The PDK used here is IHP SG13G2 with a modified .lib file: the timing, capacitance and power values were changed, while the .lef, .gds and wire RC files are unchanged. All results below are for the modified .lib, and differ from what the original PDK gives.

$ cat config.mk
export PLATFORM = ihp-sg13g2
export DESIGN_NAME = adc_sample_averager_flat
export DESIGN_NICKNAME = d
export VERILOG_FILES = /design/src/rtl/adc_sample_averager_pkg.sv /design/src/rtl/adc_sample_averager_if.sv /design/src/rtl/adc_sample_averager_adc_sync.sv /design/src/rtl/adc_sample_averager.sv /design/src/flat_wrapper.sv
export SDC_FILE = /design/constraint.sdc
export NUM_CORES = 1
export LEC_CHECK = 0
export BUFFER_PORTS_ARGS = -buffer_cell sg13g2_buf_2
export CORE_MARGIN = 20
export CORE_UTILIZATION = 50
export DETAILED_ROUTE_END_ITERATION = 8
export LIB_FILES = /design/modified/sg13g2_stdcell_typ_1p20V_25C.lib
export PLACE_DENSITY = 0.74
export RECOVER_POWER = 100
export SLEW_MARGIN = 20
export SYNTH_ARGS = -nofsm -noshare
export SYNTH_HDL_FRONTEND = slang
export SYNTH_SLANG_ARGS = --single-unit
$ cat constraint.sdc
create_clock -name clk -period 3.48 [get_ports clk]
set_clock_uncertainty 0.15 [all_clocks]
set_input_delay 0.87 -clock clk [delete_from_list [all_inputs] [get_ports clk]]
set_output_delay 0.87 -clock clk [all_outputs]
set_load 0.01 [all_outputs]
$ cat src/rtl/adc_sample_averager_pkg.sv
// -----------------------------------------------------------------------------
// sunflower_pkg
// Shared definitions for the sunflower light-sensing path: ADC word width,
// default sampling/averaging parameters and the averager state encoding.
// -----------------------------------------------------------------------------
package sunflower_pkg;

    localparam int ADC_WIDTH      = 12;
    localparam int DEF_SAMPLE_DIV = 50000;  // 1 ms at 50 MHz
    localparam int DEF_AVG_LOG2   = 4;      // 16 samples per window

    typedef enum logic [1:0] {
        IDLE = 2'b00,
        WAIT = 2'b01,
        DONE = 2'b10
    } state_e;

endpackage : sunflower_pkg

$ cat src/rtl/adc_sample_averager_if.sv
// -----------------------------------------------------------------------------
// adc_sample_averager_if
// Control, ADC data and result signals of the sample averager.
//   master : drives enable, peak_clr, adc_data; observes the results
//   slave  : the averager itself
//   enable     run/stop level
//   peak_clr   single-cycle clear of the peak register
//   adc_data   raw ADC bus, asynchronous to clk
//   avg_value  most recent window average
//   avg_valid  one-cycle pulse when avg_value updates
//   peak_value largest average since reset or last peak_clr
//   busy       high while a window is in progress
// -----------------------------------------------------------------------------
interface adc_sample_averager_if #(
    parameter int WIDTH = sunflower_pkg::ADC_WIDTH
);
    logic             enable;
    logic             peak_clr;
    logic [WIDTH-1:0] adc_data;
    logic [WIDTH-1:0] avg_value;
    logic             avg_valid;
    logic [WIDTH-1:0] peak_value;
    logic             busy;

    modport master (
        output enable, peak_clr, adc_data,
        input  avg_value, avg_valid, peak_value, busy
    );

    modport slave (
        input  enable, peak_clr, adc_data,
        output avg_value, avg_valid, peak_value, busy
    );
endinterface : adc_sample_averager_if

$ cat src/rtl/adc_sample_averager_adc_sync.sv
// -----------------------------------------------------------------------------
// adc_sync
// Two-flop synchroniser bringing the asynchronous ADC word into clk.
//   clk  system clock
//   d_i  asynchronous input word
//   q_o  synchronised word, two cycles after d_i
// -----------------------------------------------------------------------------
module adc_sync #(
    parameter int WIDTH = sunflower_pkg::ADC_WIDTH
) (
    input  logic             clk,
    input  logic [WIDTH-1:0] d_i,
    output logic [WIDTH-1:0] q_o
);
    logic [WIDTH-1:0] meta_q;
    logic [WIDTH-1:0] sync_q;

    // NOTE: pure data flops carry no reset; their contents are flushed by the
    // live input within two cycles, and omitting reset keeps them simple flops.
    always_ff @(posedge clk) begin
        meta_q <= d_i;
        sync_q <= meta_q;
    end

    assign q_o = sync_q;
endmodule : adc_sync

$ cat src/rtl/adc_sample_averager.sv
// -----------------------------------------------------------------------------
// adc_sample_averager
// Samples the synchronised ADC word every SAMPLE_DIV cycles, averages each
// window of 2^AVG_LOG2 samples and tracks the peak average.
//   clk      system clock
//   reset_n  synchronous active-low reset
//   bus      slave side of adc_sample_averager_if (enable, peak_clr,
//            adc_data in; avg_value, avg_valid, peak_value, busy out)
// -----------------------------------------------------------------------------
module adc_sample_averager
    import sunflower_pkg::*;
#(
    parameter int WIDTH      = ADC_WIDTH,
    parameter int SAMPLE_DIV = DEF_SAMPLE_DIV,
    parameter int AVG_LOG2   = DEF_AVG_LOG2
) (
    input logic                  clk,
    input logic                  reset_n,
    adc_sample_averager_if.slave bus
);
    localparam int ACC_W  = WIDTH + AVG_LOG2;
    localparam int CNT_W  = (AVG_LOG2 > 0) ? AVG_LOG2 : 1;
    localparam int TICK_W = $clog2(SAMPLE_DIV);

    localparam logic [TICK_W-1:0] TICK_LAST   = TICK_W'(SAMPLE_DIV - 1);
    localparam logic [CNT_W-1:0]  SAMPLE_LAST = CNT_W'((1 << AVG_LOG2) - 1);

    logic [WIDTH-1:0]  sync_data;
    state_e            state_q;
    logic [TICK_W-1:0] tick_cnt_q;
    logic [CNT_W-1:0]  sample_cnt_q;
    logic [ACC_W-1:0]  acc_q;
    logic [WIDTH-1:0]  avg_value_q;
    logic              avg_valid_q;
    logic [WIDTH-1:0]  peak_value_q;

    logic [ACC_W-1:0]  acc_d;
    logic [WIDTH-1:0]  avg_d;
    logic              tick_hit;

    adc_sync #(.WIDTH(WIDTH)) u_adc_sync (
        .clk (clk),
        .d_i (bus.adc_data),
        .q_o (sync_data)
    );

    // NOTE: every signal is assigned on every pass, so no latch is inferred.
    always_comb begin
        acc_d    = acc_q + ACC_W'(sync_data);
        avg_d    = WIDTH'(acc_d >> AVG_LOG2);
        tick_hit = (tick_cnt_q == TICK_LAST);
    end

    // NOTE: sequential state uses non-blocking assignments so every register
    // samples the pre-edge values; later assignments in the block take priority.
    always_ff @(posedge clk) begin
        if (!reset_n) begin
            state_q      <= IDLE;
            tick_cnt_q   <= '0;
            sample_cnt_q <= '0;
            acc_q        <= '0;
            avg_value_q  <= '0;
            avg_valid_q  <= 1'b0;
            peak_value_q <= '0;
        end else begin
            avg_valid_q <= 1'b0;

            // A clear while the DONE pulse is showing lands on the fresh
            // average, so clear and update combine without losing a window.
            if (bus.peak_clr) begin
                peak_value_q <= (state_q == DONE) ? avg_value_q : '0;
            end

            case (state_q)
                IDLE: begin
                    tick_cnt_q   <= '0;
                    sample_cnt_q <= '0;
                    acc_q        <= '0;
                    if (bus.enable) state_q <= WAIT;
                end

                WAIT: begin
                    if (!bus.enable) begin
                        // Abort: drop the partial window, keep the outputs.
                        state_q      <= IDLE;
                        tick_cnt_q   <= '0;
                        sample_cnt_q <= '0;
                        acc_q        <= '0;
                    end else if (tick_hit) begin
                        tick_cnt_q   <= '0;
                        acc_q        <= acc_d;
                        sample_cnt_q <= sample_cnt_q + CNT_W'(1);
                        if (sample_cnt_q == SAMPLE_LAST) begin
                            // Results are registered on the edge into DONE so
                            // avg_valid is high during the DONE cycle itself.
                            state_q     <= DONE;
                            avg_value_q <= avg_d;
                            avg_valid_q <= 1'b1;
                            if (bus.peak_clr || (avg_d > peak_value_q)) begin
                                peak_value_q <= avg_d;
                            end
                        end
                    end else begin
                        tick_cnt_q <= tick_cnt_q + TICK_W'(1);
                    end
                end

                DONE: begin
                    tick_cnt_q   <= '0;
                    sample_cnt_q <= '0;
                    acc_q        <= '0;
                    state_q      <= bus.enable ? WAIT : IDLE;
                end

                default: begin
                    state_q      <= IDLE;
                    tick_cnt_q   <= '0;
                    sample_cnt_q <= '0;
                    acc_q        <= '0;
                end
            endcase
        end
    end

    assign bus.avg_value  = avg_value_q;
    assign bus.avg_valid  = avg_valid_q;
    assign bus.peak_value = peak_value_q;
    assign bus.busy       = (state_q == WAIT);
endmodule : adc_sample_averager

$ cat src/flat_wrapper.sv
// flat-port wrapper written by rule: the top's interface ports become plain ports
module adc_sample_averager_flat import sunflower_pkg::*;
#(
    parameter int WIDTH      = ADC_WIDTH,
    parameter int SAMPLE_DIV = DEF_SAMPLE_DIV,
    parameter int AVG_LOG2   = DEF_AVG_LOG2
)
  (clk, reset_n, bus_enable, bus_peak_clr, bus_adc_data, bus_avg_value, bus_avg_valid, bus_peak_value, bus_busy);
  adc_sample_averager_if #(.WIDTH(WIDTH)) bus_i ();
  input logic clk;
  input logic reset_n;
  input wire logic [$bits(bus_i.enable)-1:0] bus_enable;
  input wire logic [$bits(bus_i.peak_clr)-1:0] bus_peak_clr;
  input wire logic [$bits(bus_i.adc_data)-1:0] bus_adc_data;
  output wire logic [$bits(bus_i.avg_value)-1:0] bus_avg_value;
  output wire logic [$bits(bus_i.avg_valid)-1:0] bus_avg_valid;
  output wire logic [$bits(bus_i.peak_value)-1:0] bus_peak_value;
  output wire logic [$bits(bus_i.busy)-1:0] bus_busy;
  assign bus_i.enable = bus_enable;
  assign bus_i.peak_clr = bus_peak_clr;
  assign bus_i.adc_data = bus_adc_data;
  assign bus_avg_value = bus_i.avg_value;
  assign bus_avg_valid = bus_i.avg_valid;
  assign bus_peak_value = bus_i.peak_value;
  assign bus_busy = bus_i.busy;
  adc_sample_averager #(.WIDTH(WIDTH), .SAMPLE_DIV(SAMPLE_DIV), .AVG_LOG2(AVG_LOG2)) u_core (.clk(clk), .reset_n(reset_n), .bus(bus_i));
endmodule
$ cat ihp-sg13g2_excerpts/config.mk
# Some lines of ihp-sg13g2/config.mk
# A value set with ?= is a default, which the design's own settings replace.
export DONT_USE_CELLS += \
sg13g2_lgcp_1 \
sg13g2_sighold \
sg13g2_slgcp_1 \
sg13g2_dfrbp_2
export IO_PLACER_V ?= Metal2
export IO_PLACER_H ?= Metal3
export CORE_MARGIN ?= 17.5
export PLACE_DENSITY ?= 0.65
export MIN_ROUTING_LAYER    ?= Metal2
export MAX_ROUTING_LAYER    ?= Metal5
$ cat ihp-sg13g2_excerpts/tech.lef
# Some lines of ihp-sg13g2/lef/sg13g2_tech.lef
LAYER Metal2
  TYPE ROUTING ;
  DIRECTION VERTICAL ;
  PITCH 0.48 ;
  WIDTH 0.20 ;
END Metal2
LAYER Metal3
  TYPE ROUTING ;
  DIRECTION HORIZONTAL ;
  PITCH 0.42 ;
  WIDTH 0.20 ;
END Metal3
LAYER Metal4
  TYPE ROUTING ;
  DIRECTION VERTICAL ;
  PITCH 0.48 ;
  WIDTH 0.20 ;
END Metal4
LAYER Metal5
  TYPE ROUTING ;
  DIRECTION HORIZONTAL ;
  PITCH 0.42 ;
  WIDTH 0.20 ;
END Metal5
# Some lines of ihp-sg13g2/lef/sg13g2_stdcell.lef
SITE CoreSite
  CLASS CORE ;
  SIZE 0.48 BY 3.78 ;
END CoreSite
$ cat ihp-sg13g2_excerpts/setRC.tcl
# Some lines of ihp-sg13g2/setRC.tcl
# Resistance in kohm and capacitance in pF, per um of wire. Final timing uses extracted values instead.
set_layer_rc -layer Metal2 -resistance 2.53519E-03 -capacitance 1.69121E-04
set_layer_rc -layer Metal3 -resistance 1.54329E-03 -capacitance 1.82832E-04
set_layer_rc -layer Metal4 -resistance 6.31424E-04 -capacitance 1.66454E-04
set_layer_rc -layer Metal5 -resistance 6.84051E-04 -capacitance 8.57431E-05
set_wire_rc -signal -resistance 2.07259E-03 -capacitance 1.73072E-04
set_wire_rc -clock -resistance 2.48603E-03 -capacitance 1.44812E-04
$ cat ihp-sg13g2_excerpts/modified/cells.lib
/* Modified .lib (not the original IHP SG13G2 values) */
/* Excerpt of the modified library that the flow read. It holds, for a selection of cell families,
   the type with the most instances after synthesis (run 1). It also covers part of the worst setup
   path after layout (run 1). Delay tables are given for some arcs of that path, cut to the rows and
   columns near its slews and loads. Where several tables fit an arc's edges, the slowest sets its
   delay; tables that set no delay on this path are left out. The other tables are samples, cut to
   their first index points. Everything else is left out. */
/* /design/modified/sg13g2_stdcell_typ_1p20V_25C.lib (modified) */
library (sg13g2_stdcell_typ_1p20V_25C) {
  delay_model : table_lookup;
  capacitive_load_unit (1,pf);
  leakage_power_unit : "1pW";
  time_unit : "1ns";
  voltage_unit : "1V";
  nom_voltage : 1.2;
  power_lut_template (POWER_7x7ds1) {
    variable_1 : input_transition_time;
    variable_2 : total_output_net_capacitance;
  }
  lu_table_template (TIMING_DELAY_7x7ds1) {
    variable_1 : input_net_transition;
    variable_2 : total_output_net_capacitance;
  }
  power_lut_template (passive_POWER_7x1ds1) {
    variable_1 : input_transition_time;
  }
  cell (sg13g2_a21oi_1) {
    area : 9.072;
    cell_leakage_power : 256.428;
    pin (Y) {
      direction : "output";
      function : "!((A1*A2)+B1)";
      internal_power () {
        related_pin : "B1";
        rise_power (POWER_7x7ds1) {
          index_1 ("0.0186, 0.0966, 0.174");
          index_2 ("0.001, 0.0234");
          values ( \
            "0.00145515, 0.00174549", \
            "0.00141658, 0.00158401", \
            "0.00151651, 0.00153434" \
          );
        }
      }
    }
    pin (A1) {
      direction : "input";
      capacitance : 0.0037674;
      rise_capacitance : 0.0037324;
      fall_capacitance : 0.0038024;
    }
    pin (A2) {
      direction : "input";
      capacitance : 0.00381186;
      rise_capacitance : 0.00386977;
      fall_capacitance : 0.00375395;
    }
    pin (B1) {
      direction : "input";
      capacitance : 0.00359786;
      rise_capacitance : 0.003686;
      fall_capacitance : 0.00350974;
    }
  }
  cell (sg13g2_a22oi_1) {
    area : 10.8486;
    pin (Y) {
      direction : "output";
      function : "!((A1*A2)+(B1*B2))";
      timing () {
        related_pin : "A2";
        timing_sense : negative_unate;
        timing_type : combinational;
        when : "(A1 * B1)";
        cell_rise (TIMING_DELAY_7x7ds1) {
          index_1 ("0.0966, 0.174");
          index_2 ("0.001, 0.0234");
          values ( \
            "0.117954, 0.291477", \
            "0.142217, 0.328057" \
          );
        }
      }
    }
    pin (A1) {
      direction : "input";
      capacitance : 0.00387951;
      rise_capacitance : 0.00385071;
      fall_capacitance : 0.00390831;
    }
    pin (A2) {
      direction : "input";
      capacitance : 0.00386961;
      rise_capacitance : 0.00393383;
      fall_capacitance : 0.00380541;
    }
    pin (B1) {
      direction : "input";
      capacitance : 0.00379734;
      rise_capacitance : 0.00396881;
      fall_capacitance : 0.00362587;
    }
    pin (B2) {
      direction : "input";
      capacitance : 0.00376924;
      rise_capacitance : 0.00384849;
      fall_capacitance : 0.00369;
    }
  }
  cell (sg13g2_and2_1) {
    area : 9.072;
    cell_leakage_power : 324.76;
    pin (X) {
      direction : "output";
      function : "(A*B)";
    }
    pin (A) {
      direction : "input";
      capacitance : 0.00277139;
      rise_capacitance : 0.00277336;
      fall_capacitance : 0.00276941;
    }
    pin (B) {
      direction : "input";
      capacitance : 0.00276437;
      rise_capacitance : 0.00282256;
      fall_capacitance : 0.00270619;
    }
  }
  cell (sg13g2_and4_1) {
    area : 14.5152;
    pin (X) {
      direction : "output";
      function : "(A*B*C*D)";
      timing () {
        related_pin : "C";
        timing_sense : positive_unate;
        timing_type : combinational;
        cell_fall (TIMING_DELAY_7x7ds1) {
          index_1 ("0.0966, 0.174");
          index_2 ("0.001, 0.0234, 0.039, 0.0648");
          values ( \
            "0.0938456, 0.143727, 0.173407, 0.221784", \
            "0.116283, 0.167479, 0.197187, 0.24556" \
          );
        }
      }
    }
    pin (A) {
      direction : "input";
      capacitance : 0.00258305;
      rise_capacitance : 0.00256848;
      fall_capacitance : 0.00259762;
    }
    pin (B) {
      direction : "input";
      capacitance : 0.00272041;
      rise_capacitance : 0.00275798;
      fall_capacitance : 0.00268283;
    }
    pin (C) {
      direction : "input";
      capacitance : 0.0027154;
      rise_capacitance : 0.00276312;
      fall_capacitance : 0.00266768;
    }
    pin (D) {
      direction : "input";
      capacitance : 0.00272407;
      rise_capacitance : 0.00278208;
      fall_capacitance : 0.00266605;
    }
  }
  cell (sg13g2_buf_1) {
    area : 7.2576;
    cell_leakage_power : 230.563;
    pin (X) {
      direction : "output";
      function : "A";
      timing () {
        related_pin : "A";
        timing_sense : positive_unate;
        timing_type : combinational;
        cell_rise (TIMING_DELAY_7x7ds1) {
          index_1 ("0.0966, 0.174, 0.3294");
          index_2 ("0.001, 0.0234");
          values ( \
            "0.0763364, 0.13729", \
            "0.095485, 0.157117", \
            "0.122275, 0.186488" \
          );
        }
      }
    }
    pin (A) {
      direction : "input";
      capacitance : 0.00278397;
      rise_capacitance : 0.00282006;
      fall_capacitance : 0.00274788;
    }
  }
  cell (sg13g2_dfrbpq_1) {
    area : 48.9888;
    cell_leakage_power : 878.088;
    pin (Q) {
      direction : "output";
      function : "IQ";
      timing () {
        related_pin : "CLK";
        timing_sense : non_unate;
        timing_type : rising_edge;
        cell_fall (TIMING_DELAY_7x7ds1) {
          index_1 ("0.0186, 0.0966, 0.174");
          index_2 ("0.0234, 0.039");
          values ( \
            "0.263489, 0.307101", \
            "0.311035, 0.35482", \
            "0.342855, 0.386592" \
          );
        }
      }
    }
    pin (CLK) {
      direction : "input";
      capacitance : 0.00354519;
      rise_capacitance : 0.00380077;
      fall_capacitance : 0.00324701;
      internal_power () {
        rise_power (passive_POWER_7x1ds1) {
          index_1 ("0.0186, 0.0966, 0.174");
          values ( \
            "0.00618621, 0.00596988, 0.00598466" \
          );
        }
      }
    }
    pin (D) {
      direction : "input";
      capacitance : 0.00181711;
      rise_capacitance : 0.0018042;
      fall_capacitance : 0.00183004;
    }
    pin (RESET_B) {
      direction : "input";
      capacitance : 0.00651092;
      rise_capacitance : 0.00652364;
      fall_capacitance : 0.00650033;
    }
    ff (IQ,IQN) {
      clear : "RESET_B'";
      clocked_on : "CLK";
      next_state : "D";
    }
  }
  cell (sg13g2_inv_1) {
    area : 5.4432;
    cell_leakage_power : 150.578;
    pin (Y) {
      direction : "output";
      function : "!(A)";
      timing () {
        related_pin : "A";
        timing_sense : negative_unate;
        timing_type : combinational;
        cell_fall (TIMING_DELAY_7x7ds1) {
          index_1 ("0.0966, 0.174, 0.3294, 0.6408");
          index_2 ("0.001, 0.0234");
          values ( \
            "0.0488116, 0.144955", \
            "0.0620004, 0.186831", \
            "0.0786808, 0.249493", \
            "0.101557, 0.342053" \
          );
        }
      }
    }
    pin (A) {
      direction : "input";
      capacitance : 0.0042725;
      rise_capacitance : 0.00434961;
      fall_capacitance : 0.00419541;
    }
  }
  cell (sg13g2_mux2_1) {
    area : 18.144;
    cell_leakage_power : 369.509;
    pin (X) {
      direction : "output";
      function : "(!S*A0)+(S*A1)";
      timing () {
        related_pin : "A0";
        timing_sense : positive_unate;
        timing_type : combinational;
        cell_rise (TIMING_DELAY_7x7ds1) {
          index_1 ("0.0186, 0.0966");
          index_2 ("0.001, 0.0234");
          values ( \
            "0.101869, 0.192928", \
            "0.147661, 0.239148" \
          );
        }
      }
    }
    pin (A0) {
      direction : "input";
      capacitance : 0.00386496;
      rise_capacitance : 0.00392398;
      fall_capacitance : 0.00380593;
    }
    pin (A1) {
      direction : "input";
      capacitance : 0.00400961;
      rise_capacitance : 0.00406839;
      fall_capacitance : 0.00395082;
    }
    pin (S) {
      direction : "input";
      capacitance : 0.00701993;
      rise_capacitance : 0.00708426;
      fall_capacitance : 0.0069556;
    }
  }
  cell (sg13g2_nand2_1) {
    area : 7.2576;
    cell_leakage_power : 129.993;
    pin (Y) {
      direction : "output";
      function : "!(A*B)";
    }
    pin (A) {
      direction : "input";
      capacitance : 0.00343426;
      rise_capacitance : 0.00348389;
      fall_capacitance : 0.00338462;
    }
    pin (B) {
      direction : "input";
      capacitance : 0.00354396;
      rise_capacitance : 0.00368428;
      fall_capacitance : 0.00340364;
    }
  }
  cell (sg13g2_nand4_1) {
    area : 10.8864;
    pin (Y) {
      direction : "output";
      function : "!(A*B*C*D)";
      timing () {
        related_pin : "B";
        timing_sense : negative_unate;
        timing_type : combinational;
        cell_fall (TIMING_DELAY_7x7ds1) {
          index_1 ("0.174, 0.3294");
          index_2 ("0.001, 0.0234");
          values ( \
            "0.0935842, 0.252392", \
            "0.115156, 0.297131" \
          );
        }
      }
    }
    pin (A) {
      direction : "input";
      capacitance : 0.00341653;
      rise_capacitance : 0.00345394;
      fall_capacitance : 0.0033791;
    }
    pin (B) {
      direction : "input";
      capacitance : 0.0035823;
      rise_capacitance : 0.00369731;
      fall_capacitance : 0.00346729;
    }
    pin (C) {
      direction : "input";
      capacitance : 0.00360459;
      rise_capacitance : 0.00373472;
      fall_capacitance : 0.00347447;
    }
    pin (D) {
      direction : "input";
      capacitance : 0.00356921;
      rise_capacitance : 0.00371431;
      fall_capacitance : 0.00342413;
    }
  }
  cell (sg13g2_nor2_1) {
    area : 7.2576;
    cell_leakage_power : 126.044;
    pin (Y) {
      direction : "output";
      function : "!(A+B)";
      internal_power () {
        related_pin : "B";
        rise_power (POWER_7x7ds1) {
          index_1 ("0.0186, 0.0966, 0.174");
          index_2 ("0.001, 0.0234, 0.039");
          values ( \
            "0.0011594, 0.00137625, 0.00137755", \
            "0.0011161, 0.00124478, 0.00126322", \
            "0.00119608, 0.0012333, 0.00124318" \
          );
        }
      }
    }
    pin (A) {
      direction : "input";
      capacitance : 0.0040441;
      rise_capacitance : 0.0040062;
      fall_capacitance : 0.00408201;
    }
    pin (B) {
      direction : "input";
      capacitance : 0.00388235;
      rise_capacitance : 0.00398038;
      fall_capacitance : 0.0037843;
    }
  }
  cell (sg13g2_nor4_2) {
    area : 21.7728;
    pin (Y) {
      direction : "output";
      function : "!(A+B+C+D)";
      timing () {
        related_pin : "A";
        timing_sense : negative_unate;
        timing_type : combinational;
        cell_rise (TIMING_DELAY_7x7ds1) {
          index_1 ("0.0966, 0.174");
          index_2 ("0.001, 0.0468, 0.078");
          values ( \
            "0.105228, 0.317332, 0.459815", \
            "0.118052, 0.332374, 0.475018" \
          );
        }
      }
    }
    pin (A) {
      direction : "input";
      capacitance : 0.00765931;
      rise_capacitance : 0.00757083;
      fall_capacitance : 0.00774778;
    }
    pin (B) {
      direction : "input";
      capacitance : 0.00760382;
      rise_capacitance : 0.00758075;
      fall_capacitance : 0.00762689;
    }
    pin (C) {
      direction : "input";
      capacitance : 0.00754384;
      rise_capacitance : 0.0075812;
      fall_capacitance : 0.00750648;
    }
    pin (D) {
      direction : "input";
      capacitance : 0.00736018;
      rise_capacitance : 0.00760584;
      fall_capacitance : 0.00711452;
    }
  }
  cell (sg13g2_o21ai_1) {
    area : 9.072;
    cell_leakage_power : 272.276;
    pin (Y) {
      direction : "output";
      function : "!((A1+A2)*B1)";
      timing () {
        related_pin : "A1";
        timing_sense : negative_unate;
        timing_type : combinational;
        cell_rise (TIMING_DELAY_7x7ds1) {
          index_1 ("0.0186, 0.0966");
          index_2 ("0.001, 0.0234");
          values ( \
            "0.098257, 0.328732", \
            "0.140162, 0.376367" \
          );
        }
      }
    }
    pin (A1) {
      direction : "input";
      capacitance : 0.00482132;
      rise_capacitance : 0.00495378;
      fall_capacitance : 0.00468886;
    }
    pin (A2) {
      direction : "input";
      capacitance : 0.00477706;
      rise_capacitance : 0.00504438;
      fall_capacitance : 0.00450973;
    }
    pin (B1) {
      direction : "input";
      capacitance : 0.00458977;
      rise_capacitance : 0.00471846;
      fall_capacitance : 0.00446109;
    }
  }
  cell (sg13g2_or2_1) {
    area : 9.072;
    cell_leakage_power : 196.47;
    pin (X) {
      direction : "output";
      function : "(A+B)";
      timing () {
        related_pin : "A";
        timing_sense : positive_unate;
        timing_type : combinational;
        cell_rise (TIMING_DELAY_7x7ds1) {
          index_1 ("0.0186, 0.0966, 0.174");
          index_2 ("0.001, 0.0234, 0.039");
          values ( \
            "0.0586214, 0.127235, 0.172405", \
            "0.0972716, 0.166429, 0.211655", \
            "0.122197, 0.192259, 0.237441" \
          );
        }
      }
    }
    pin (A) {
      direction : "input";
      capacitance : 0.00308594;
      rise_capacitance : 0.00307413;
      fall_capacitance : 0.00309774;
    }
    pin (B) {
      direction : "input";
      capacitance : 0.0028714;
      rise_capacitance : 0.0029362;
      fall_capacitance : 0.00280659;
    }
  }
  cell (sg13g2_tiehi) {
    area : 7.2576;
    cell_leakage_power : 87.6798;
    pin (L_HI) {
      direction : "output";
      function : "1";
    }
  }
  cell (sg13g2_xnor2_1) {
    area : 14.5152;
    cell_leakage_power : 399.272;
    pin (Y) {
      direction : "output";
      function : "!(A^B)";
      timing () {
        related_pin : "A";
        timing_sense : non_unate;
        timing_type : combinational;
        cell_rise (TIMING_DELAY_7x7ds1) {
          index_1 ("0.0186, 0.0966");
          index_2 ("0.001, 0.0234, 0.039");
          values ( \
            "0.0565719, 0.193872, 0.287401", \
            "0.0852153, 0.227326, 0.321234" \
          );
        }
      }
    }
    pin (A) {
      direction : "input";
      capacitance : 0.00781429;
      rise_capacitance : 0.00786042;
      fall_capacitance : 0.00776815;
    }
    pin (B) {
      direction : "input";
      capacitance : 0.00707275;
      rise_capacitance : 0.00710236;
      fall_capacitance : 0.00704314;
    }
  }
}
# results with the modified .lib
; Use of the excerpt's cells after synthesis (run 1)
[synth_cell_usage]
columns = cell_type, n, area_um2
row1 = dfrbpq_1, 87, 4262.0
row2 = nor2_1, 82, 595.1
row3 = a21oi_1, 59, 535.2
row4 = nand2_1, 47, 341.1
row5 = buf_1, 45, 326.6
row6 = xnor2_1, 30, 435.5
row7 = inv_1, 25, 136.1
row8 = o21ai_1, 23, 208.7
row9 = and2_1, 18, 163.3
row10 = nand4_1, 13, 141.5
row11 = a22oi_1, 11, 119.3
row12 = or2_1, 11, 99.8
row13 = nor4_2, 4, 87.1
row14 = mux2_1, 4, 72.6
row15 = and4_1, 4, 58.1
row16 = tiehi, 1, 7.3
row17 = types not in the excerpt (17), 171, 1961.4
row18 = total, 635, 9550.6

; Cell delays on the worst setup path of the routed design (run 1)
; With extracted wires. A load is pins plus wire; the timer also models wire resistance, so a delay can differ from the table's value at that load.
[layout_launch]
path_kind = register -> register
launch_clk_at_ns = 0.3360
[layout_arcs]
columns = cell_type, pins, edge_in_out, input_wire_delay_ns, input_transition_ns, fanout, load_cap_pF, cell_delay_ns
row1 = dfrbpq_1, CLK to Q, rise to fall, 0.0000, 0.0328, 5, 0.0267, 0.2811
row2 = a22oi_1, A2 to Y, fall to rise, 0.0003, 0.1102, 3, 0.0177, 0.2531
row3 = o21ai_1, A2 to Y, rise to fall, 0.0002, 0.2337, 2, 0.0081, 0.1816
row4 = a221oi_1, B1 to Y, fall to rise, 0.0000, 0.1180, 2, 0.0122, 0.2972
row5 = buf_1, A to X, rise to rise, 0.0002, 0.2742, 2, 0.0192, 0.1640
row6 = a21o_1, A2 to X, rise to rise, 0.0001, 0.0821, 2, 0.0140, 0.1971
row7 = a221oi_1, A2 to Y, rise to fall, 0.0000, 0.0908, 1, 0.0101, 0.1653
row8 = nor4_2, A to Y, fall to rise, 0.0002, 0.1488, 4, 0.0275, 0.2371
row9 = inv_1, A to Y, rise to fall, 0.0003, 0.2180, 2, 0.0090, 0.1157
row10 = a221oi_1, A2 to Y, fall to rise, 0.0001, 0.0831, 1, 0.0067, 0.2517
row11 = nand4_1, B to Y, rise to fall, 0.0001, 0.1932, 2, 0.0125, 0.1793
row12 = and4_1, C to X, fall to fall, 0.0002, 0.1465, 6, 0.0364, 0.1837
row13 = buf_1, A to X, fall to fall, 0.0001, 0.1012, 5, 0.0257, 0.1367
row14 = o21ai_1, A1 to Y, fall to rise, 0.0000, 0.0792, 1, 0.0048, 0.1710
row15 = a21oi_1, A1 to Y, rise to fall, 0.0000, 0.1743, 1, 0.0043, 0.1363
[layout_path_end]
arrival_time_ns = 3.2888
required_time_ns = 3.4930
slack_ns = 0.2042

# results with the modified .lib
==> metrics.md, run 1 <==
| Metric | Value |
|---|---|
| Number of buffers added on ports | `41` |
| Leak | `between 700 and 800 nW` |
| Ys flop type | `dfrbpq_1` |
| Wire length per cell | `roughly 24 um` |
| Antenna Cells | `0` |
| Register area | `4262 sq um` |
| Detailed Routing Iterations Pass 1 | `4` |
| Top cell type's share of synthesized area | `~45%` |
| DR vias | `between 4000 and 5000` |
| PD cells | `between 100 and 150 nW/um^2` |
| Top-count cell post-synth | `dfrbpq_1` |
| Total negative slack | `0 ns` |
| Final ANT Viol Nets | `0` |
| Pre-CTS setup slack | `between 0.2 and 0.3 ns` |
| Clock Tree Buf Depth | `2` |
| VDD IR max | `~2000 uV` |
| Routability cong. | `between 0.5 and 0.6` |
| Top cells by count, synth | `87 x dfrbpq_1, 82 x nor2_1, 59 x a21oi_1, 47 x nand2_1, 45 x buf_1` |
| Clock sinks | `87` |
| Crit path launch type | `flip-flop` |
| Most frequent cell on the critical path | `a221oi_1` |
| CTS tree | `built` |
| FILL cells | `roughly 1000` |
| Worst path max stage delay | `roughly 0.30 ns` |
| Post-detail-place hpwl | `approximately 15000 um` |
| Switching Share | `27.30%` |
| Final setup viols | `0` |
| Ys Warns | `1` |
| Final Cycle Share | `94.13%` |
| Die Y | `~180 um` |
| Crit path cell chain | `a22oi_1 -> o21ai_1 -> a221oi_1 -> buf_1 -> a21o_1 -> a221oi_1 -> nor4_2 -> inv_1 -> a221oi_1 -> nand4_1 -> and4_1 -> buf_1 -> o21ai_1 -> a21oi_1` |
| Multiplexer share of the synthesized area | `0.7599%` |
| Compound-Gate Fraction of Synth Area | `about an eighth` |
| Least-Margin Pin Slew | `between 0.4 and 0.5 ns` |
| Worst path bufs/invs | `3` |
| Die X-Extent | `about 180 um` |
| Slowest CP cell | `a221oi_1` |
| Clock network power share | `about two fifths` |
| Multi-input logic area | `approximately 4800 sq um` |
| WP data required | `roughly 3.5 ns` |
| Post-layout min period | `between 3 and 4 ns` |
| Synthesized instance count | `approximately 640` |
| Std-Cell Rows | `35` |
| Max-fanout violation count | `1` |
| GRT Total Usage | `between 8 and 9%` |
| FF+latch count, synth | `87` |
| WS Path Type | `flip-flop to flip-flop` |
| Max_cap viols | `0` |
| Cell area after layout | `between 10000 and 15000 sq um` |
| Logic pwr share | `5.5%` |
| Vias in the first global route | `about 4800` |
| Post-CTS Hold Fix Bufs | `0` |
| Die ar. | `approximately 32000 sq um` |
| Unique masters post-synth | `33` |
| Fmax | `around 310 MHz` |
| Worst EP arrival | `between 3 and 4 ns` |
| First-pass GRT wire length | `between 30000 and 40000 um` |
| Top cell family by delay on the critical path | `compound AO/OA/AOI/OAI gates` |
| Hold Path Class | `flip-flop to flip-flop` |
| Mean post-synth cell area | `about 15 sq um` |
| Area delta synth->final | `13.72%` |
| Starting Density | `a little over half` |
| P_sw | `slightly below 0.4 mW` |
| Ports | `42` |
| Slew Limit Fails | `0` |
| Cell taking the most area after synthesis | `dfrbpq_1` |
| Nets | `785` |
| RSZ-0062 raised after global routing | `false` |
| WHS | `approximately 0.098 ns` |
| Status | `finished, violations left` |
| Post-Route WL | `about 19000 um` |
| Pin count of the biggest net entering global routing | `17` |
| Pint | `roughly 1.0 mW` |
| Root buf cell | `buf_4` |
| Crit end category | `flip-flop` |
| Power, Total | `1.407 mW` |
| Crit-path max FO | `6` |
| Clk pin slew, worst setup/hold paths | `~0.040 ns` |
| Post-route DRC | `0` |
| Final Instance Count excl. Fillers | `approximately 780` |
| Remaining Overflow, GRT | `0` |
| Failing checks | `max-fanout violations` |
| Post-Syn Area | `about 9600 sq um` |
| DP Cell Count | `approximately 750` |
| Top post-synthesis cells by area | `dfrbpq_1 45%, nor2_1 6.2%, a21oi_1 5.6%, xnor2_1 4.6%, nand2_1 3.6%` |
| Tap Count | `0` |
| Layout cell share with drive strength beyond 1 | `roughly 6.7%` |
| Register area share after synthesis | `between 40% and 50%` |
| Hold Vio Cnt, Final | `0` |
| Antenna violations before repair | `0` |
| Simple-gate share of the synthesized area | `between 20% and 30%` |
| Main combinational cell family by area after synthesis | `simple AND/OR/NAND/NOR gates` |
| Total CTS buffers | `17` |
| Slew margin rel. | `roughly four fifths` |
| Fin util | `59.59%` |
| Vias per cell | `approximately 6.1` |
| Sequential share of power | `a little over half` |
| Latest clock arrival within the worst-skew pair | `between 0.3 and 0.4 ns` |
| Xor/xnor cell area share of the yosys netlist | `under 10%` |
| Worst setup margin | `~0.2 ns` |
| Placed instance area | `between 10000 and 15000 sq um` |
| H-Tree Depth | `4` |
| DRT iter0 DRCs | `297` |
| Core area | `between 15000 and 20000 sq um` |
-- registers in the layout, summed over array words and instances (netlist names) --
register,count
u_core.tick_cnt_q,16
u_core.state_q,2
u_core.acc_q,16
u_core.sample_cnt_q,4
u_core.bus.avg_valid,1
u_core.u_adc_sync.q_o,12
u_core.bus.peak_value,12
u_core.u_adc_sync.meta_q,12
u_core.bus.avg_value,12
-- metal layers --
layer,global-route usage [%],part of all wire (%),wire length (um)
Metal2,20.88,51,9485
Metal3,12.92,43,7924
Metal4,0.3875,6.1,1130
Metal5,0,0.22,41
-- power by group through the flow --
stage	clock (mW)	combinational (mW)	sequential (mW)
after floorplan	0	0.0609	0.771
after global placement	0	0.0726	0.776
after detailed placement	0	0.0739	0.776
after CTS	0.579	0.0744	0.768
after global routing	0.617	0.0866	0.769
final	0.561	0.0774	0.768
-- layout make-up --
class                      instances  share of cell area [%]
clock buffer                      26                   4.360
tie                               87                   5.814
sequential                        87                   39.24
multi-input combinational        471                   43.74
timing repair buffer              80                   5.596
inverter                          25                   1.253
-- final timing paths --
kind | start | end | slack [ns] | depth (start not counted)
worst max register to register | u_core.u_adc_sync.q_o[1] | u_core.bus.peak_value[5] | 0.20 | 14
worst min register to register | u_core.u_adc_sync.meta_q[1] | u_core.u_adc_sync.q_o[1] | 0.1 | 0
worst max-delay path | u_core.u_adc_sync.q_o[1] | u_core.bus.peak_value[5] | 0.20 | 14
worst min-delay path | u_core.u_adc_sync.meta_q[1] | u_core.u_adc_sync.q_o[1] | 0.1 | 0
-- logic make-up (layout without fill, tap and decap cells) --
logic type	Yosys count	count (layout)
muxes	4	4
xor gates and xnor gates	51	51
AOI/OAI and AO/OA	120	120
other	1	87
DFF	87	87
and+or+nand+nor	296	296
buffers and inverters	76	131
-- what timing repair did --
action,4_1_cts,5_1_grt
setup endpoints to repair,0,8
gates resized for setup,0,2
setup buffers,0,1
-- layout by cell type, fill, tap and decap left out, drive strengths merged --
cell type and n:
buf 106, dfrbpq 87, tiehi 87, nor2 82, a21oi 62, nand2 47
xnor2 30, nor4 29, nand3 27, nor3 27, inv 25, o21ai 23
xor2 21, and2 18, a221oi 16, nand4 13, or2 11, a22oi 11
nand2b 10, and3 9, a21o 8, or3 7, nor2b 6, or4 5
and4 4, mux2 4, nand3b 1
No activity file was read; power rests on OpenSTA's default activity.
==> run 2, diff against run 1 <==
- CORE_ASPECT_RATIO: not set -> 0.8
- CTS_CLUSTER_SIZE: not set -> 4
# results with the modified .lib
==> metrics.md, run 2 (synthesis results as in run 1) <==
| Metric | Value |
|---|---|
| Status | `finished, violations left (unchanged)` |
| Failing checks | `max-fanout violations (unchanged)` |
| Ports | `42 (unchanged)` |
| DRT iter0 DRCs | `376 (was 297)` |
| WS Path Type | `flip-flop to flip-flop (unchanged)` |
| Post-route DRC | `0 (unchanged)` |
| Max_cap viols | `0 (unchanged)` |
| WHS | `0.09615 ns (was 0.09843 ns)` |
| Top cell family by delay on the critical path | `simple AND/OR/NAND/NOR gates (was compound AO/OA/AOI/OAI gates)` |
| PD cells | `149.2 nW/um^2 (was 129.5 nW/um^2)` |
| Final Cycle Share | `94.40% (was 94.13%)` |
| Most frequent cells in the layout | `87 x dfrbpq_1, 87 x tiehi, 82 x nor2_1 (unchanged)` |
| Hold Path Origin | `u_core.u_adc_sync.meta_q[9] (was u_core.u_adc_sync.meta_q[1])` |
| Crit path cell chain | `or2_1 -> a21oi_1 -> nor4_2 -> or4_1 -> a21oi_2 -> nor4_1 -> or3_2 -> mux2_1 -> nor4_2 -> and4_1 -> buf_1 -> o21ai_1 -> a21oi_1 (was a22oi_1 -> o21ai_1 -> a221oi_1 -> buf_1 -> a21o_1 -> a221oi_1 -> nor4_2 -> inv_1 -> a221oi_1 -> nand4_1 -> and4_1 -> buf_1 -> o21ai_1 -> a21oi_1)` |
| Worst r2r src | `u_core.u_adc_sync.q_o[6] (was u_core.u_adc_sync.q_o[1])` |
| Hold Vio Cnt, Final | `0 (unchanged)` |
| Final setup viols | `0 (unchanged)` |
| Slowest CP cell | `dfrbpq_1 (was a221oi_1)` |
| Total negative slack | `0 ns (unchanged)` |
| Fmax | `304.4 MHz (was 305.3 MHz)` |
| FILL cells | `956 (was 1014)` |
| Remaining Overflow, GRT | `0 (unchanged)` |
| Placed instance area | `10410 sq um (was 10420 sq um)` |
| Max-fanout violation count | `1 (unchanged)` |
| Pint | `1.235 mW (was 1.022 mW)` |
| Pre-CTS setup slack | `0.1943 ns (was 0.2535 ns)` |
| Starting Density | `52.90% (was 52.40%)` |
| VDD IR max | `6327 uV (was 2000 uV)` |
| Die X-Extent | `194.5 um (was 178.2 um)` |
| Final Instance Count excl. Fillers | `780 (was 776)` |
| Logic pwr share | `4.7% (was 5.5%)` |
| WP depth | `13 (was 14)` |
| P_sw | `0.4414 mW (was 0.3841 mW)` |
| Worst path bufs/invs | `1 (was 3)` |
| Layout cell share with drive strength beyond 1 | `6.538% (was 6.701%)` |
| Core area | `18060 sq um (was 18230 sq um)` |
| Hold path depth | `0 (unchanged)` |
| Cell area after layout | `11240 sq um (was 10860 sq um)` |
| Power, Total | `1.678 mW (was 1.407 mW)` |
| CTS tree | `built (unchanged)` |
| DR vias | `4782 (was 4734)` |
| Cells on worst reg2reg path | `13 (was 14)` |
| Slew Limit Fails | `0 (unchanged)` |
| Number of buffers added on ports | `41 (unchanged)` |
| Register area | `4262 sq um (unchanged)` |
| Routability cong. | `0.5005 (was 0.5069)` |
| Clk pin slew, worst setup/hold paths | `0.03 ns (was 0.04 ns)` |
| Pin count of the biggest net entering global routing | `17 (unchanged)` |
| Vias in the first global route | `4702 (was 4816)` |
| Die ar. | `31830 sq um (was 31760 sq um)` |
| Crit end category | `flip-flop (unchanged)` |
| H-Tree Depth | `4 (unchanged)` |
| Fin util | `62.27% (was 59.59%)` |
| Clock sinks | `87 (unchanged)` |
| Root buf cell | `buf_8 (was buf_4)` |
| Worst EP arrival | `3.26 ns (was 3.29 ns)` |
| Area delta synth->final | `17.70% (was 13.72%)` |
| Wire length per cell | `24.23 um (was 23.95 um)` |
| Sequential share of power | `45.9% (was 54.6%)` |
| Post-layout min period | `3.285 ns (was 3.276 ns)` |
| Nets | `789 (was 785)` |
| RSZ-0062 raised after global routing | `false (unchanged)` |
| Vias per cell | `6.131 (was 6.101)` |
| Worst setup margin | `0.1950 ns (was 0.2043 ns)` |
| Tap Count | `0 (unchanged)` |
| Hold Path Class | `flip-flop to flip-flop (unchanged)` |
| Total CTS buffers | `17 (unchanged)` |
| Final ANT Viol Nets | `0 (unchanged)` |
| Switching Share | `26.31% (was 27.30%)` |
| DP Cell Count | `748 (was 749)` |
| GRT Total Usage | `8.031% (was 8.309%)` |
| Top Registers | `u_core.acc_q (16), u_core.tick_cnt_q (16) (unchanged)` |
| Post-Route WL | `18900 um (was 18580 um)` |
| Clock Tree Buf Depth | `2 (unchanged)` |
| Least-Margin Pin Slew | `0.5185 ns (was 0.4554 ns)` |
| Leak | `775.0 nW (was 798.7 nW)` |
| Multi-input logic area | `4745 sq um (was 4750 sq um)` |
| Die Y | `163.6 um (was 178.2 um)` |
| Std-Cell Rows | `31 (was 35)` |
| Crit path launch | `u_core.u_adc_sync.q_o[6] (was u_core.u_adc_sync.q_o[1])` |
| Crit-path max FO | `7 (was 6)` |
| Latest clock arrival within the worst-skew pair | `0.30 ns (was 0.34 ns)` |
| Post-CTS Hold Fix Bufs | `0 (unchanged)` |
| Antenna Cells | `0 (unchanged)` |
| First-pass GRT wire length | `29660 um (was 30540 um)` |
| Antenna violations before repair | `0 (unchanged)` |
| Slew margin rel. | `79.32% (was 81.84%)` |
| Worst path max stage delay | `0.33 ns (was 0.30 ns)` |
| Post-detail-place hpwl | `14730 um (was 14520 um)` |
| WP data required | `3.45 ns (was 3.49 ns)` |
| Crit path launch type | `flip-flop (unchanged)` |
| Detailed Routing Iterations Pass 1 | `5 (was 4)` |
| Clock network power share | `49.4% (was 39.9%)` |
-- run 2: cell types whose count changed in the layout (fill, tap and decap cells not counted) --
cell,before,now
buf_4,1,0
buf_16,0,16
a21oi_2,4,3
a21oi_1,58,59
buf_8,16,1
buf_1,65,69
-- run 2: layer usage --
| layer | up-vias | track usage, % | share of wire (%) | routed length (um) |
|---|---|---|---|---|
| Metal5 | - | 0 | 0.021 | 4 |
| Metal4 | 4 | 0.2436 | 4.2 | 787 |
| Metal3 | 181 | 13.18 | 46 | 8603 |
| Metal2 | 2126 | 19.55 | 50 | 9500 |
| Metal1 | 2471 | - | - | - |
-- run 2: layout make-up --
cell class | count | share of cell area (%)
inverter | 25 | 1.210
sequential | 87 | 37.91
clock buffer | 26 | 7.392
tie | 87 | 5.617
timing repair buffer | 84 | 5.665
multi-input combinational | 471 | 42.20
-- run 2: worst paths after layout --
| kind | to | slack [ns] |
|---|---|---|
| hold / removal | u_core.u_adc_sync.q_o[9] | 0.1 |
| setup / recovery | u_core.bus.peak_value[5] | 0.20 |
| hold reg to reg | u_core.u_adc_sync.q_o[9] | 0.1 |
| setup reg to reg | u_core.bus.peak_value[5] | 0.20 |
-- run 2: power by group through the flow --
stage               Clock (mW)  Combinational [mW]  Sequential (mW)
floorplan                    0              0.0609            0.771
finish                   0.829              0.0786            0.770
global route             0.882              0.0874            0.772
CTS                      0.845              0.0756            0.770
global placement             0              0.0737            0.776
detailed placement           0              0.0746            0.777
-- run 2: what timing repair did --
item                                    in CTS  in global routing
resized for setup                            0                  1
setup buffers                                0                  6
endpoints found under the setup margin       0                 11
==> run 3, diff against run 2 <==
- ABC_AREA: not set -> 1
- PLACE_DENSITY: 0.74 -> 0.75
# results with the modified .lib
==> metrics.md, run 3 <==
| Metric | Value |
|---|---|
| Slew margin rel. | `88.27% (was 79.32%)` |
| Failing checks | `max-fanout violations (unchanged)` |
| Tap Count | `0 (unchanged)` |
| Total negative slack | `0 ns (unchanged)` |
| Slew Limit Fails | `0 (unchanged)` |
| Most frequent cells in the layout | `135 x nand2_1, 87 x dfrbpq_1, 87 x tiehi (was 87 x dfrbpq_1, 87 x tiehi, 82 x nor2_1)` |
| Top Registers | `u_core.acc_q (16), u_core.tick_cnt_q (16) (unchanged)` |
| Post_cts resized | `0 (unchanged)` |
| Pre-CTS setup slack | `0.6352 ns (was 0.1943 ns)` |
| Latest clock arrival within the worst-skew pair | `0.30 ns (about the same)` |
| Status | `finished, violations left (unchanged)` |
| Register area | `4262 sq um (unchanged)` |
| Post-detail-place hpwl | `9841 um (was 14730 um)` |
| Clock Tree Buf Depth | `2 (unchanged)` |
| Die Y | `151.8 um (was 163.6 um)` |
| Top cell type's share of synthesized area | `54.60% (was 44.63%)` |
| Fmax | `334.4 MHz (was 304.4 MHz)` |
| Wire length per cell | `19.45 um (was 24.23 um)` |
| Crit end category | `flip-flop (unchanged)` |
| Post-layout min period | `2.991 ns (was 3.285 ns)` |
| Remaining Overflow, GRT | `0 (unchanged)` |
| Cells on worst reg2reg path | `30 (was 13)` |
| Crit-path max FO | `8 (was 7)` |
| FILL cells | `784 (was 956)` |
| Worst setup margin | `0.4892 ns (was 0.1950 ns)` |
| Die ar. | `27270 sq um (was 31830 sq um)` |
| Layout cell share with drive strength beyond 1 | `9.880% (was 6.538%)` |
| Metal4 routed WL | `328 um (was 787 um)` |
| Hold Path Class | `flip-flop to flip-flop (unchanged)` |
| Metal2 wire length | `7003 um (was 9500 um)` |
| Ys Warns | `1 (unchanged)` |
| Pin count of the biggest net entering global routing | `17 (unchanged)` |
| VDD IR max | `7382 uV (was 6327 uV)` |
| Starting Density | `52.98% (was 52.90%)` |
| Vias per cell | `5.187 (was 6.131)` |
| Hold Crit Endpoint | `u_core.u_adc_sync.q_o[5] (was u_core.u_adc_sync.q_o[9])` |
| Unique masters post-synth | `27 (was 33)` |
| Hold Path Origin | `u_core.u_adc_sync.meta_q[5] (was u_core.u_adc_sync.meta_q[9])` |
| GRT Total Usage | `6.664% (was 8.031%)` |
| Max_cap viols | `0 (unchanged)` |
| DP Cell Count | `642 (was 748)` |
| Hold Vio Cnt, Final | `0 (unchanged)` |
| Leak | `594.7 nW (was 775.0 nW)` |
| Post-route DRC | `0 (unchanged)` |
| Cell taking the most area after synthesis | `dfrbpq_1 (unchanged)` |
| CTS tree | `built (unchanged)` |
| Crit path launch type | `flip-flop (unchanged)` |
| Top-count cell post-synth | `nand2_1 (was dfrbpq_1)` |
| Routability cong. | `0.4894 (was 0.5005)` |
| Max-fanout violation count | `1 (unchanged)` |
| Final Cycle Share | `85.94% (was 94.40%)` |
| Die X-Extent | `179.7 um (was 194.5 um)` |
| Top post-synthesis cells by area | `dfrbpq_1 55%, nand2_1 12%, nor2_1 5.5%, a21oi_1 3.1%, inv_1 3.1% (was dfrbpq_1 45%, nor2_1 6.2%, a21oi_1 5.6%, xnor2_1 4.6%, nand2_1 3.6%)` |
| Setup Fix Bufs, Post-CTS | `0 (unchanged)` |
| Area delta synth->final | `22.32% (was 17.70%)` |
| Post-Route WL | `12990 um (was 18900 um)` |
| Detailed Routing Iterations Pass 1 | `4 (was 5)` |
| Post-Syn Area | `7806 sq um (was 9551 sq um)` |
| Final Instance Count excl. Fillers | `668 (was 780)` |
| Synthesized instance count | `512 (was 635)` |
| H-Tree Depth | `4 (unchanged)` |
| Most common cell after layout, fill and taps aside | `nand2_1` |
| Routed wl Metal3 | `5654 um (was 8603 um)` |
| Worst R2R Setup Slack | `0.49 ns (was 0.20 ns)` |
| Core area | `14730 sq um (was 18060 sq um)` |
| Root buf cell | `buf_8 (unchanged)` |
| WP data required | `3.49 ns (was 3.45 ns)` |
| Antenna violations before repair | `0 (unchanged)` |
| Final setup viols | `0 (unchanged)` |
| RSZ-0062 raised after global routing | `false (unchanged)` |
| Final ANT Viol Nets | `0 (unchanged)` |
| Clock sinks | `87 (unchanged)` |
| Worst EP arrival | `3.00 ns (was 3.26 ns)` |
| Worst r2r dst | `u_core.bus.peak_value[8] (was u_core.bus.peak_value[5])` |
| FF+latch count, synth | `87 (unchanged)` |
| Mean post-synth cell area | `15.25 sq um (was 15.04 sq um)` |
| Multi-input logic area | `3132 sq um (was 4745 sq um)` |
| Worst r2r src | `u_core.acc_q[0] (was u_core.u_adc_sync.q_o[6])` |
| First-pass GRT wire length | `20820 um (was 29660 um)` |
| Clk pin slew, worst setup/hold paths | `0.03 ns (about the same)` |
| Least-Margin Pin Slew | `0.2941 ns (was 0.5185 ns)` |
| WS Path Type | `flip-flop to flip-flop (unchanged)` |
| Power, Total | `1.650 mW (was 1.678 mW)` |
| Vias in the first global route | `3489 (was 4702)` |
| Top cells by count, synth | `128 x nand2_1, 87 x dfrbpq_1, 59 x nor2_1, 45 x inv_1 (was 87 x dfrbpq_1, 82 x nor2_1, 59 x a21oi_1, 47 x nand2_1, 45 x buf_1)` |
| Most frequent cell on the critical path | `nand2_1` |
| Slowest CP cell | `buf_1 (was dfrbpq_1)` |
| Total CTS buffers | `17 (unchanged)` |
| Number of buffers added on ports | `41 (unchanged)` |
| Ys flop type | `dfrbpq_1 (unchanged)` |
| DRT iter0 DRCs | `153 (was 376)` |
| DR vias | `3465 (was 4782)` |
| Ports | `42 (unchanged)` |
| Highest routed layer | `Metal5 (unchanged)` |
| Nets | `677 (was 789)` |
| Worst path max stage delay | `0.28 ns (was 0.33 ns)` |
| Post-CTS Hold Fix Bufs | `0 (unchanged)` |
| Std-Cell Rows | `28 (was 31)` |
| Register area share after synthesis | `54.60% (was 44.63%)` |
| Hold path depth | `0 (unchanged)` |
| PD cells | `172.9 nW/um^2 (was 149.2 nW/um^2)` |
| Antenna Cells | `0 (unchanged)` |
==> run 3: cell count changes in the layout (fill, tap and decap cells not counted), sizes merged, moves of 9 or more <==
cell and change:
nand4 -11, and2 -13, nand2 +92, and3 -9
a21oi -34, a221oi -16, buf -27, xnor2 -24
inv +21, a22oi -11, xor2 -16, nor2 -23
nor4 -27, nor2b +28
==> run 3: routing by layer <==
metal   vias up  track usage [%]
Metal4        2                0
Metal3       74            10.94
Metal1     1907                -
Metal5        -                0
Metal2     1482            16.18
==> run 3: stage by stage <==
step | utilization, % | hold WS (ns) | area (sq um)
finish | 64.80 | 0.09081 | 9547
global route | 64.80 | 0.09027 | 9547
CTS | 65.32 | 0.09301 | 9624
detailed placement | 59.68 | 0.08556 | 8793
global placement | 59.68 | 0.08524 | 8793
floorplan | - | 0.08475 | 8430
==> run 3: area by class of cell <==
type | count | share of cell area (%)
Multi-Input combinational cell | 365 | 32.80
Tie cell | 87 | 6.613
Sequential cell | 87 | 44.64
Timing Repair Buffer | 57 | 4.599
Inverter | 46 | 2.642
Clock buffer | 26 | 8.704
==> run 3: worst max path at each step <==
stage | from | endpoint | slack [ns] | depth (start not counted)
6_report | u_core.acc_q[0] | u_core.bus.peak_value[8] | 0.49 | 30
5_1_grt | u_core.acc_q[0] | u_core.bus.peak_value[6] | 0.18 | 30
4_1_cts | u_core.acc_q[2] | u_core.bus.peak_value[6] | 0.63 | 28
3_5_place_dp | u_core.acc_q[2] | u_core.bus.peak_value[8] | 0.64 | 28
3_3_place_gp | u_core.acc_q[0] | u_core.bus.peak_value[7] | 0.76 | 30
2_1_floorplan | u_core.acc_q[2] | u_core.bus.peak_value[7] | 1.14 | 28
==> run 3: cells by family (layout without fill, tap and decap cells) <==
kind of cell           count (synthesis)  count (layout)  synth area share [%]
other                                  1              87               0.09298
AO/OA/AOI/OAI                         45              45                 5.300
XOR/XNOR                              11              11                 2.046
flip-flops                            87              87                 54.60
AND/OR/NAND/NOR                      309             309                 33.12
buffers and inverters                 59             129                 4.835
==> run 3: report_power, final <==
part           switching (mW)  total (mW)  internal [mW]
Combinational          0.0437      0.0553         0.0115
Clock                   0.371       0.830          0.458
Sequential            0.00406       0.765          0.761
Total                   0.419        1.65           1.23
==> run 3: worst max-delay path, delay by kind of cell (launching register included) <==
family | cells | cell delay, ns
simple gates | 27 | 1.85
buf+inv | 2 | 0.38
flops | 1 | 0.27
xor+xnor | 1 | 0.20
